[src/rtl/img_eq_pkg.sv]
// Shared widths and FSM state type for the image-equalisation CDF stage.
package img_eq_pkg;

  localparam int DATA_W        = 128;
  localparam int ADDR_W        = 16;
  localparam int BIN_W         = 32;
  localparam int BINS_PER_WORD = 4;

  typedef enum logic [1:0] {
    ST_IDLE = 2'd0,
    ST_RD   = 2'd1,
    ST_WR   = 2'd2,
    ST_FIN  = 2'd3
  } cdf_state_t;

endpackage

[src/rtl/cdf_accum_if.sv]
// Scratch-memory port bundle: one read port (1-cycle latency) and one write port.
interface cdf_accum_if;
  import img_eq_pkg::*;

  logic [ADDR_W-1:0] cdf_sc_mem_rd_addr;
  logic [DATA_W-1:0] cdf_sc_mem_rd_data;
  logic [ADDR_W-1:0] cdf_sc_mem_wt_addr;
  logic [DATA_W-1:0] cdf_sc_mem_wt_data;
  logic              cdf_sc_mem_wt_en;

  modport master (
    output cdf_sc_mem_rd_addr,
    input  cdf_sc_mem_rd_data,
    output cdf_sc_mem_wt_addr,
    output cdf_sc_mem_wt_data,
    output cdf_sc_mem_wt_en
  );

  modport slave (
    input  cdf_sc_mem_rd_addr,
    output cdf_sc_mem_rd_data,
    input  cdf_sc_mem_wt_addr,
    input  cdf_sc_mem_wt_data,
    input  cdf_sc_mem_wt_en
  );
endinterface

[src/rtl/cdf_prefix_add4.sv]
// Combinational prefix chain: lane i of the output is carry-in plus bins 0..i
// of the input word. 32-bit lanes wrap modulo 2^32.
module cdf_prefix_add4
  import img_eq_pkg::*;
(
  input  logic [BIN_W-1:0]  i_sum,
  input  logic [DATA_W-1:0] i_word,
  output logic [DATA_W-1:0] o_prefix
);

  logic [BIN_W-1:0] w_acc;

  // Ripple the running sum across the lanes in ascending bin order.
  always_comb begin
    w_acc    = i_sum;
    o_prefix = '0;
    for (int unsigned i = 0; i < BINS_PER_WORD; i++) begin
      w_acc = w_acc + i_word[i*BIN_W +: BIN_W];
      o_prefix[i*BIN_W +: BIN_W] = w_acc;
    end
  end

endmodule

[src/rtl/cdf_accum.sv]
// Histogram -> CDF accumulator. Reads one 4-bin histogram word per RD/WR pair,
// writes the running prefix sums back to the CDF region and latches the first
// nonzero CDF value as cdf_min.
module cdf_accum
  import img_eq_pkg::*;
#(
  parameter logic [ADDR_W-1:0] HIST_BASE = 16'd0,
  parameter logic [ADDR_W-1:0] CDF_BASE  = 16'd64,
  parameter int unsigned       NUM_WORDS = 64
) (
  input  logic              clk,
  input  logic              reset,
  input  logic              enable,
  cdf_accum_if.master       mem,
  output logic [BIN_W-1:0]  cdf_min,
  output logic              cdf_done,
  output logic              busy
);

  localparam int unsigned K_W = (NUM_WORDS > 1) ? $clog2(NUM_WORDS) : 1;

  cdf_state_t        r_state;
  cdf_state_t        w_next;
  logic [K_W-1:0]    r_k;
  logic [BIN_W-1:0]  r_sum;
  logic              r_min_found;
  logic [BIN_W-1:0]  r_min;
  logic [ADDR_W-1:0] r_rd_addr;
  logic [ADDR_W-1:0] r_wt_addr;
  logic [DATA_W-1:0] r_wt_data;
  logic [DATA_W-1:0] w_prefix;
  logic              w_last;
  logic              w_hit;
  logic [BIN_W-1:0]  w_first_nz;
  logic              w_wt_en;
  logic [ADDR_W-1:0] w_wt_addr;
  logic [DATA_W-1:0] w_wt_data;

  assign w_last = (r_k == K_W'(NUM_WORDS - 1));

  cdf_prefix_add4 u_prefix (
    .i_sum    (r_sum),
    .i_word   (mem.cdf_sc_mem_rd_data),
    .o_prefix (w_prefix)
  );

  // First nonzero lane of the current prefix word, lowest bin first.
  always_comb begin
    w_hit      = 1'b0;
    w_first_nz = '0;
    for (int unsigned i = 0; i < BINS_PER_WORD; i++) begin
      if (!w_hit && (w_prefix[i*BIN_W +: BIN_W] != '0)) begin
        w_hit      = 1'b1;
        w_first_nz = w_prefix[i*BIN_W +: BIN_W];
      end
    end
  end

  // State register.
  always_ff @(posedge clk or negedge reset) begin
    if (!reset) r_state <= ST_IDLE;
    else        r_state <= w_next;
  end

  // Next-state logic.
  always_comb begin
    w_next = r_state;
    case (r_state)
      ST_IDLE: if (enable) w_next = ST_RD;
      ST_RD:   w_next = ST_WR;
      ST_WR:   w_next = w_last ? ST_FIN : ST_RD;
      ST_FIN:  w_next = ST_IDLE;
      default: w_next = ST_IDLE;
    endcase
  end

  // State-decoded outputs; write address/data hold their last WR value elsewhere.
  always_comb begin
    w_wt_en   = 1'b0;
    cdf_done  = 1'b0;
    busy      = 1'b1;
    w_wt_addr = r_wt_addr;
    w_wt_data = r_wt_data;
    case (r_state)
      ST_IDLE: busy = 1'b0;
      ST_WR: begin
        w_wt_en   = 1'b1;
        w_wt_addr = CDF_BASE + ADDR_W'(r_k);
        w_wt_data = w_prefix;
      end
      ST_FIN:  cdf_done = 1'b1;
      default: ;
    endcase
  end

  // Datapath: the read address is loaded on the edge entering RD so it is
  // already stable for the whole RD cycle and the data arrives during WR.
  always_ff @(posedge clk or negedge reset) begin
    if (!reset) begin
      r_k         <= '0;
      r_sum       <= '0;
      r_min_found <= 1'b0;
      r_min       <= '0;
      r_rd_addr   <= '0;
      r_wt_addr   <= '0;
      r_wt_data   <= '0;
    end else begin
      case (r_state)
        ST_IDLE: begin
          if (enable) begin
            r_k         <= '0;
            r_sum       <= '0;
            r_min_found <= 1'b0;
            r_min       <= '0;
            r_rd_addr   <= HIST_BASE;
          end
        end
        ST_WR: begin
          r_sum     <= w_prefix[DATA_W-1 -: BIN_W];
          r_wt_addr <= w_wt_addr;
          r_wt_data <= w_prefix;
          if (!r_min_found && w_hit) begin
            r_min_found <= 1'b1;
            r_min       <= w_first_nz;
          end
          if (!w_last) begin
            r_k       <= r_k + 1'b1;
            r_rd_addr <= HIST_BASE + ADDR_W'(r_k) + ADDR_W'(1);
          end
        end
        default: ;
      endcase
    end
  end

  assign mem.cdf_sc_mem_rd_addr = r_rd_addr;
  assign mem.cdf_sc_mem_wt_addr = w_wt_addr;
  assign mem.cdf_sc_mem_wt_data = w_wt_data;
  assign mem.cdf_sc_mem_wt_en   = w_wt_en;
  assign cdf_min                = r_min;

endmodule

[src/flat_wrapper.sv]
// flat-port wrapper written by rule: the top's interface ports become plain ports
module cdf_accum_flat import img_eq_pkg::*;
#(
  parameter logic [ADDR_W-1:0] HIST_BASE = 16'd0,
  parameter logic [ADDR_W-1:0] CDF_BASE  = 16'd64,
  parameter int unsigned       NUM_WORDS = 64
)
  (clk, reset, enable, cdf_min, cdf_done, busy, mem_cdf_sc_mem_rd_addr, mem_cdf_sc_mem_rd_data, mem_cdf_sc_mem_wt_addr, mem_cdf_sc_mem_wt_data, mem_cdf_sc_mem_wt_en);
  cdf_accum_if mem_i ();
  input  logic clk;
  input  logic reset;
  input  logic enable;
  output logic [BIN_W-1:0] cdf_min;
  output logic cdf_done;
  output logic busy;
  output wire logic [$bits(mem_i.cdf_sc_mem_rd_addr)-1:0] mem_cdf_sc_mem_rd_addr;
  input wire logic [$bits(mem_i.cdf_sc_mem_rd_data)-1:0] mem_cdf_sc_mem_rd_data;
  output wire logic [$bits(mem_i.cdf_sc_mem_wt_addr)-1:0] mem_cdf_sc_mem_wt_addr;
  output wire logic [$bits(mem_i.cdf_sc_mem_wt_data)-1:0] mem_cdf_sc_mem_wt_data;
  output wire logic [$bits(mem_i.cdf_sc_mem_wt_en)-1:0] mem_cdf_sc_mem_wt_en;
  assign mem_cdf_sc_mem_rd_addr = mem_i.cdf_sc_mem_rd_addr;
  assign mem_i.cdf_sc_mem_rd_data = mem_cdf_sc_mem_rd_data;
  assign mem_cdf_sc_mem_wt_addr = mem_i.cdf_sc_mem_wt_addr;
  assign mem_cdf_sc_mem_wt_data = mem_i.cdf_sc_mem_wt_data;
  assign mem_cdf_sc_mem_wt_en = mem_i.cdf_sc_mem_wt_en;
  cdf_accum #(.HIST_BASE(HIST_BASE), .CDF_BASE(CDF_BASE), .NUM_WORDS(NUM_WORDS)) u_core (.clk(clk), .reset(reset), .enable(enable), .mem(mem_i), .cdf_min(cdf_min), .cdf_done(cdf_done), .busy(busy));
endmodule
[config.mk]
export PLATFORM = ihp-sg13g2
export DESIGN_NAME = cdf_accum_flat
export DESIGN_NICKNAME = d
export VERILOG_FILES = /design/src/rtl/img_eq_pkg.sv /design/src/rtl/cdf_accum_if.sv /design/src/rtl/cdf_prefix_add4.sv /design/src/rtl/cdf_accum.sv /design/src/flat_wrapper.sv
export SDC_FILE = /design/constraint.sdc
export NUM_CORES = 1
export LEC_CHECK = 0
export ABC_CLOCK_PERIOD_IN_PS = 7500
export BUFFER_PORTS_ARGS = -buffer_cell sg13g2_buf_2
export CAP_MARGIN = 15
export CORE_ASPECT_RATIO = 2
export CORE_MARGIN = 20
export CORE_UTILIZATION = 44
export DETAILED_ROUTE_END_ITERATION = 10
export HOLD_SLACK_MARGIN = 0.08
export PLACE_DENSITY_LB_ADDON = 0.25
export REMOVE_ABC_BUFFERS = 1
export SYNTH_ARGS = -nofsm -noshare
export SYNTH_HDL_FRONTEND = slang
export SYNTH_HIERARCHICAL = 1
export SYNTH_SLANG_ARGS = --single-unit
[constraint.sdc]
create_clock -name clk -period 7.5 [get_ports clk]
set_clock_uncertainty 0.2 [all_clocks]
set_input_delay 1.5 -clock clk [delete_from_list [all_inputs] [get_ports clk]]
set_output_delay 1.5 -clock clk [all_outputs]
set_load 0.1 [all_outputs]
==> metrics.txt, run 1 <==
synth cell count leaders=dfrbpq_1, xnor2_1, nand2_1; Worst Max-Slew Pin Slew=0.459 ns; worst rel slew slack=0.817; FILL cells=3600; setup violators final=65; antenna diode count=0; fin worst setup slack=-1.38 ns; Die Width=227 um; GR Overflow Total=0; total wire length=102000 um; DP HPWL=83000 um; post-synthesis sequential area ratio=0.346; die height=414 um; hold path cells=1; CTS H-tree depth=2; Synth Flop Type=dfrbpq_1; Synth Instances=2131; Synth Cell Area=0.0308 mm2; Most Frequent Cell on Critical Path=buf_1; Vias per Instance=6.47; Slew Viols, Final=0; violations in the final reports=setup timing; largest net degree at the start of global routing=9; drt wl/cell=31.7 um; first-pass GRT wire length=144000 um; vias in the first global route=18800; Worst Reg-to-Reg Cells=57; Vias=20800; Critical Path Fanout Max=6; Fmax achieved=113 MHz; yosys warns=5; Worst Hold Launch=u_core/mem.cdf_sc_mem_rd_addr[6]; Worst path slowest cell=a22oi_1; max-fanout violation count=0; # clock sinks=218; Clk Latency, worst-skew pair=0.26 ns; hold path endpoint=u_core/mem.cdf_sc_mem_rd_addr[6]; worst r2r src=u_core/r_sum[1]; Initial Utilization=0.446; final hold vios=0; initial antenna violation count=0; Yosys reg bits=218; DRT Pass-1 Iters=5; total core area=0.0692 mm2; global-route usage over all layers=0.137; critical path capture point type=output pin; status=finished, violations left; gpl congestion=0.582; Tapcells=0; Final ANT Viol Nets=0; Root Buffer=buf_16; FF-to-FF End=u_core/cdf_min[25]; clk buf depth=3; Hold Crit Class=reg2reg; Std-Cell Rows=98; count leader, synth=dfrbpq_1; # DRC=0; period utilization=1.18; unrepaired setup endpoints after global routing=true; CP startpoint kind=primary input; share of layout cells above drive strength 1=0.207; area leader, netlist=dfrbpq_1; port buffer count=316; Ports=326; CP max stage delay=0.21 ns; count of cell types in the netlist=41; required time of the critical path=5.80 ns; number of nets in the layout=3350; Yosys top cell area share=0.346; CP arrival=7.18 ns; DP Cell Count=2994; minimum clock period=8.88 ns; clock transition at the registers of the reported paths=0.02 ns; Fin Hold WS=0.0784 ns; Synth area leaders=dfrbpq_1, mux2_1, xnor2_1; R2R Setup Slk=0.15 ns; Post-Syn Area per Cell=14.5 um2; CTS Buf Count=33; Area growth syn-to-layout=40.9%; CTS tree=done; Layout Cells excl Fill=3218; max-cap viol count=0; first-iteration detailed-routing DRC count=1680; die area=0.0942 mm2; Crit Path Class=in2out
## repair_timing
item	in CTS	in global routing
gates resized for setup	71	126
pin swaps	103	134
endpoints found under the setup margin	67	80
hold buffers	7	0
setup buffers	120	93
endpoints found under the hold margin	7	0
## routing by layer
layer | up-vias | track usage | wire, um
Metal1 | 9799 | - | -
Metal2 | 9546 | 0.357 | 49500
Metal3 | 1444 | 0.178 | 38400
Metal4 | 30 | 0.0347 | 13800
Metal5 | - | 0.000629 | 296
## flip-flops by register name, indices dropped and copies added (netlist names)
name,flops
u_core/cdf_min,32
u_core/r_wt_addr,16
u_core/r_state,2
u_core/r_k,5
u_core/r_min_found,1
u_core/r_wt_data,128
u_core/mem.cdf_sc_mem_rd_addr,2
u_core/r_sum,32
## logic make-up after synthesis
family,after synthesis,share of synthesized area
buf+inv,299,0.0774
mux,146,0.0860
flops,218,0.346
other cells,1,0.000235
compound gates,378,0.128
simple gates,877,0.263
xor+xnor,212,0.0998
## worst max-delay path by stage
stage	endpoint	cells past startpoint	start	slack, ns
after floorplan	u_core/cdf_min[0]	32	mem_cdf_sc_mem_rd_data[0]	-2.00
after global placement	mem_cdf_sc_mem_wt_data[127]	43	mem_cdf_sc_mem_rd_data[0]	-1.41
after detailed placement	mem_cdf_sc_mem_wt_data[127]	43	mem_cdf_sc_mem_rd_data[0]	-1.54
after CTS	mem_cdf_sc_mem_wt_data[127]	46	mem_cdf_sc_mem_rd_data[1]	-1.20
after global routing	mem_cdf_sc_mem_wt_data[127]	46	mem_cdf_sc_mem_rd_data[0]	-1.74
final	mem_cdf_sc_mem_wt_data[127]	47	mem_cdf_sc_mem_rd_data[0]	-1.38
## worst max-delay path, delay by kind of cell
| kind | cells | cell delay [ns] |
|---|---|---|
| muxes | 1 | 0.19 |
| buffers and inverters | 15 | 1.58 |
| xor gates and xnor gates | 5 | 0.77 |
| and+or+nand+nor | 12 | 1.38 |
| AOI/OAI and AO/OA | 14 | 1.76 |
## final cells by class
class	instances	area, um2	share of cell area
timing repair buffer	1199	12200	0.280
tie	9	65.3	0.00150
inverter	145	813	0.0187
sequential	218	10700	0.246
clock buffer	34	1540	0.0355
multi-input combinational	1613	18200	0.418
## per-stage QoR
step	setup WS, ns	area (um2)	TNS (ns)	utilization
2_1_floorplan	-2.00	29300	-87.19	-
3_3_place_gp	-1.41	39500	-63.27	0.571
3_5_place_dp	-1.54	39500	-70.55	0.571
4_1_cts	-1.20	42300	-36.79	0.612
5_1_grt	-1.74	43500	-73.35	0.628
6_report	-1.38	43500	-48.66	0.628
## cells in the final DEF, fill, tap and decap left out, types with 18 or more instances in the layout
cell        n
buf_2     386
buf_8      47
a221oi_1   41
nand4_1    91
nor4_2     19
nor3_1     47
nor4_1     47
and3_1     18
mux2_2     39
mux2_1    107
buf_1     693
xor2_1     50
or2_1      43
a21oi_1    65
a22oi_1    51
a21o_1     47
inv_1     136
dfrbpq_1  218
nand2b_1   26
nand3_1   120
or3_1      23
buf_4      18
nor2_1    115
xnor2_1   162
o21ai_1   155
and2_1     95
buf_16     82
nand2_1   153
Power of run 1 is left out: the tool's default activity adds up to more than one toggle a clock period on the data nets, which glitch-free logic cannot reach.
==> inputs of run 2 (changes only) <==
--- a/config.mk
+++ b/config.mk
@@ -13,7 +13,7 @@
 export CORE_UTILIZATION = 44
 export DETAILED_ROUTE_END_ITERATION = 10
 export HOLD_SLACK_MARGIN = 0.08
-export PLACE_DENSITY_LB_ADDON = 0.25
+export PLACE_DENSITY_LB_ADDON = 0.3
 export REMOVE_ABC_BUFFERS = 1
 export SYNTH_ARGS = -nofsm -noshare
 export SYNTH_HDL_FRONTEND = slang
==> metrics.txt, run 2 (synthesis gave the netlist of run 1 again) <==
status=finished, violations left; violations in the final reports=setup timing; Most Frequent Cell on Critical Path=a221oi_1; minimum clock period=8.93 ns (+0.0527 ns); first-iteration detailed-routing DRC count=1982 (+18%); Metal2 WL=51500 um (+4.2%); CTS Buf Count=33 (unchanged); total core area=0.0692 mm2 (unchanged); largest net degree at the start of global routing=9 (unchanged); DP HPWL=81200 um (-2.2%); Die Width=227 um (unchanged); gpl congestion=0.586 (+0.53%); critical path capture point type=output pin; Vias per Instance=6.43 (-0.69%); unrepaired setup endpoints after global routing=true; Hold Crit Class=reg2reg; Worst path slowest cell=a221oi_1; Layout Cells excl Fill=3283 (+2.0%); Worst Max-Slew Pin Slew=0.484 ns (+0.0247 ns); Clk Latency, worst-skew pair=0.26 ns (about the same); Fmax achieved=112 MHz (-0.59%); Metal3 WL=38200 um (-0.31%); Crit Path Class=in2out; utilization after layout=0.638 (+0.00976); # clock sinks=218 (unchanged); Metal4 Wirelength=13300 um (-3.9%); Vias=21100 (+1.3%); antenna diode count=0 (unchanged); CTS H-tree depth=2 (unchanged); most frequent cells in the layout=buf_1, buf_2, dfrbpq_1; worst rel slew slack=0.807 (-0.00983); Initial Utilization=0.446 (unchanged); vias in the first global route=18800 (+0.30%); Fin Hold WS=0.0814 ns (+0.00301 ns); period utilization=1.19 (+0.00702); port buffer count=316 (unchanged); largest reg by FF count=u_core/r_wt_data; clk buf depth=3 (unchanged); drt wl/cell=31.4 um (-0.82%); CP max stage delay=0.28 ns (+0.07 ns); max-cap viol count=0 (unchanged); required time of the critical path=5.80 ns (about the same); Root Buffer=buf_16; fin worst setup slack=-1.43 ns (-0.0527 ns); first-pass GRT wire length=144000 um (about the same); FILL cells=3509 (-2.5%); Tapcells=0 (unchanged); setup TNS=-45.72 ns (+2.94 ns); die height=414 um (unchanged); Area growth syn-to-layout=43.1%; CTS tree=done; Critical Path Fanout Max=6 (unchanged); Final ANT Viol Nets=0 (unchanged); total wire length=103000 um (+1.2%); # DRC=0 (unchanged); commonest non-fill, non-tap cell in the layout=buf_1; global-route usage over all layers=0.136 (-0.000542); Ports=326 (unchanged); max-fanout violation count=0 (unchanged); share of layout cells above drive strength 1=0.209 (+0.00261); final hold vios=0 (unchanged); Slew Viols, Final=0 (unchanged); DP Cell Count=3012 (+0.60%); initial antenna violation count=0 (unchanged); Largest register FFs=128 (unchanged); number of nets in the layout=3415 (+1.9%); Std-Cell Rows=98 (unchanged); CP startpoint kind=primary input; clock transition at the registers of the reported paths=0.02 ns (about the same); setup violators final=63 (-3.1%); DRT Pass-1 Iters=5 (unchanged); CP arrival=7.23 ns (+0.05 ns); die area=0.0942 mm2 (unchanged); GR Overflow Total=0 (unchanged)
-- run 2: final cells by class --
| cell class | instances | area [um2] | area share |
|---|---|---|---|
| multi-input combinational | 1613 | 18300 | 0.415 |
| timing repair buffer | 1264 | 12700 | 0.289 |
| sequential | 218 | 10700 | 0.242 |
| inverter | 145 | 807 | 0.0183 |
| tie | 9 | 65.3 | 0.00148 |
| clock buffer | 34 | 1540 | 0.0349 |
-- run 2: routing by layer --
layer   part of all wire  GRT usage  vias up
Metal1                 -          -     9938
Metal2              0.50      0.358     9626
Metal3              0.37      0.176     1510
Metal4              0.13     0.0353       20
Metal5           0.00093          0        -
-- run 2: stage by stage --
| stage | cell area [um2] | setup slack [ns] |
|---|---|---|
| 2_1_floorplan | 29300 | -2.00 |
| 3_3_place_gp | 39800 | -1.40 |
| 3_5_place_dp | 39800 | -1.54 |
| 4_1_cts | 43000 | -0.994 |
| 5_1_grt | 44100 | -1.81 |
| 6_report | 44100 | -1.43 |
-- run 2: what timing repair did --
item	CTS	global route
hold buffers	6	0
setup endpoints to repair	65	77
pin swaps	110	138
setup buffers	152	130
endpoints found under the hold margin	6	0
gates resized for setup	106	117
-- run 2: final timing paths --
path | from | endpoint | slack, ns | cells after the start
min in group asynchronous | reset | u_core/r_wt_addr[14] | 1.26 | 1
worst min-delay path | u_core/r_wt_addr[11] | u_core/r_wt_addr[11] | 0.08 | 1
worst max register to register | u_core/r_sum[1] | u_core/cdf_min[7] | 0.21 | 54
max in group asynchronous | reset | u_core/r_wt_data[77] | 4.31 | 7
worst max-delay path | mem_cdf_sc_mem_rd_data[1] | mem_cdf_sc_mem_wt_data[127] | -1.43 | 46
worst min register to register | u_core/r_wt_addr[11] | u_core/r_wt_addr[11] | 0.08 | 1
-- run 2: worst max-delay path: cells and delay by family --
family	cells	cell delay, ns
XOR/XNOR	4	0.71
AO/OA/AOI/OAI	18	2.14
buffers and inverters	14	1.47
AND/OR/NAND/NOR	9	1.19
multiplexers	1	0.19
Power of run 2 is left out for the same reason.
==> inputs of run 3 (changes only) <==
--- a/config.mk
+++ b/config.mk
@@ -10,7 +10,7 @@
 export CAP_MARGIN = 15
 export CORE_ASPECT_RATIO = 2
 export CORE_MARGIN = 20
-export CORE_UTILIZATION = 44
+export CORE_UTILIZATION = 50
 export DETAILED_ROUTE_END_ITERATION = 10
 export HOLD_SLACK_MARGIN = 0.08
 export PLACE_DENSITY_LB_ADDON = 0.3
==> metrics.txt, run 3 (synthesis gave the netlist of run 1 again) <==
port buffer count=316 (unchanged); minimum clock period=9.20 ns (+0.272 ns); total wire length=104000 um (+0.55%); CTS Buf Count=33 (unchanged); setup TNS=-60.62 ns (-14.90 ns); CP arrival=7.50 ns (+0.27 ns); share of layout cells above drive strength 1=0.202 (-0.00690); antenna diode count=0 (unchanged); Metal3 WL=38100 um (-0.37%); Slew Viols, Final=0 (unchanged); critical path capture point type=output pin; Vias per Instance=6.70 (+4.3%); max-fanout violation count=0 (unchanged); Worst Max-Slew Pin Slew=0.550 ns (+0.0666 ns); largest reg by FF count=u_core/r_wt_data; fin worst setup slack=-1.70 ns (-0.272 ns); period utilization=1.23 (+0.0363); Root Buffer=buf_16; FILL cells=2731 (-22%); most frequent cells in the layout=buf_1, buf_2, dfrbpq_1; die height=391 um (-5.6%); required time of the critical path=5.80 ns (about the same); DP HPWL=80400 um (-0.97%); setup violators final=63 (unchanged); first-pass GRT wire length=147000 um (+1.8%); Clk Latency, worst-skew pair=0.26 ns (about the same); # DRC=0 (unchanged); max-cap viol count=0 (unchanged); Largest register FFs=128 (unchanged); # clock sinks=218 (unchanged); Area growth syn-to-layout=41.7%; DRT Pass-1 Iters=5 (unchanged); die area=0.0844 mm2 (-10%); CTS tree=done; Initial Utilization=0.506 (+0.0603); unrepaired setup endpoints after global routing=true; Ports=326 (unchanged); commonest non-fill, non-tap cell in the layout=buf_1; Most Frequent Cell on Critical Path=buf_1; number of nets in the layout=3359 (-1.6%); Die Width=216 um (-5.1%); total core area=0.0609 mm2 (-12%); initial antenna violation count=0 (unchanged); status=finished, violations left; Std-Cell Rows=92 (-6.1%); clk buf depth=3 (unchanged); largest net degree at the start of global routing=9 (unchanged); Final ANT Viol Nets=0 (unchanged); vias in the first global route=19100 (+1.6%); CP startpoint kind=primary input; CP max stage delay=0.20 ns (-0.08 ns); DR top layer=Metal5; global-route usage over all layers=0.155 (+0.0181); Critical Path Fanout Max=6 (unchanged); worst rel slew slack=0.781 (-0.0266); Fmax achieved=109 MHz (-3.0%); Crit Path Class=in2out; Tapcells=0 (unchanged); final hold vios=0 (unchanged); gpl congestion=0.599 (+2.2%); Metal2 WL=49200 um (-4.5%); Metal4 Wirelength=16300 um (+23%); GR Overflow Total=0 (unchanged); first-iteration detailed-routing DRC count=2054 (+3.6%); Vias=21600 (+2.5%); Worst path slowest cell=mux2_2; Hold Crit Class=reg2reg; clock transition at the registers of the reported paths=0.02 ns (about the same); CTS H-tree depth=2 (unchanged); violations in the final reports=setup timing; drt wl/cell=32.1 um (+2.3%)
run 3: cell count changes in the layout (fill, tap and decap cells not counted), sizes merged:
cell | before | now
buf | 1292 | 1239
dlygate4sd3 | 6 | 3
run 3: path summary, 6_finish.rpt:
| kind | start | end | slack, ns | cells past startpoint |
|---|---|---|---|---|
| setup reg to reg | u_core/r_sum[1] | u_core/cdf_min[18] | -0.14 | 54 |
| min in group asynchronous | reset | u_core/r_wt_addr[15] | 1.24 | 1 |
| hold reg to reg | u_core/r_wt_addr[9] | u_core/r_wt_addr[9] | 0.08 | 1 |
| hold / removal | u_core/r_wt_addr[9] | u_core/r_wt_addr[9] | 0.08 | 1 |
| max in group asynchronous | reset | u_core/r_sum[9] | 4.27 | 7 |
| setup / recovery | mem_cdf_sc_mem_rd_data[0] | mem_cdf_sc_mem_wt_data[127] | -1.70 | 50 |
run 3: cell type report:
type                       count  area, um2  share of cell area
tie                            9       65.3             0.00149
timing repair buffer        1208      12400               0.284
sequential                   218      10700               0.244
inverter                     145        827              0.0189
clock buffer                  34       1540              0.0353
multi-input combinational   1613      18200               0.416
run 3: stage by stage:
stage | hold WS, ns | setup WS (ns) | std cells | cell area (um2) | util
after floorplan | 0.0534 | -2.00 | 1985 | 29300 | -
after global placement | 0.0625 | -1.29 | 2997 | 39500 | 0.648
after detailed placement | 0.0632 | -1.47 | 2997 | 39500 | 0.648
after CTS | 0.0812 | -1.09 | 3184 | 42900 | 0.704
after global routing | 0.0888 | -2.02 | 3227 | 43700 | 0.717
final | 0.0809 | -1.70 | 3227 | 43700 | 0.717
run 3: what timing repair did:
item                                    CTS  global route
endpoints found under the hold margin     3             0
setup buffers                           174           124
endpoints found under the setup margin   64            85
pin swaps                               139           122
hold buffers                              3             0
resized for setup                       117           125
run 3: per-layer routing:
layer	GRT usage	vias up
Metal5	0	-
Metal3	0.195	1826
Metal2	0.403	9970
Metal1	-	9813
Metal4	0.0431	22
run 3: worst max-delay path: cells and delay by family:
kind | cells | cell delay [ns]
AND/OR/NAND/NOR | 11 | 1.19
multiplexers | 3 | 0.59
XOR/XNOR | 2 | 0.38
AO/OA/AOI/OAI | 16 | 1.85
buffers and inverters | 18 | 1.96
Power of run 3 is left out for the same reason.
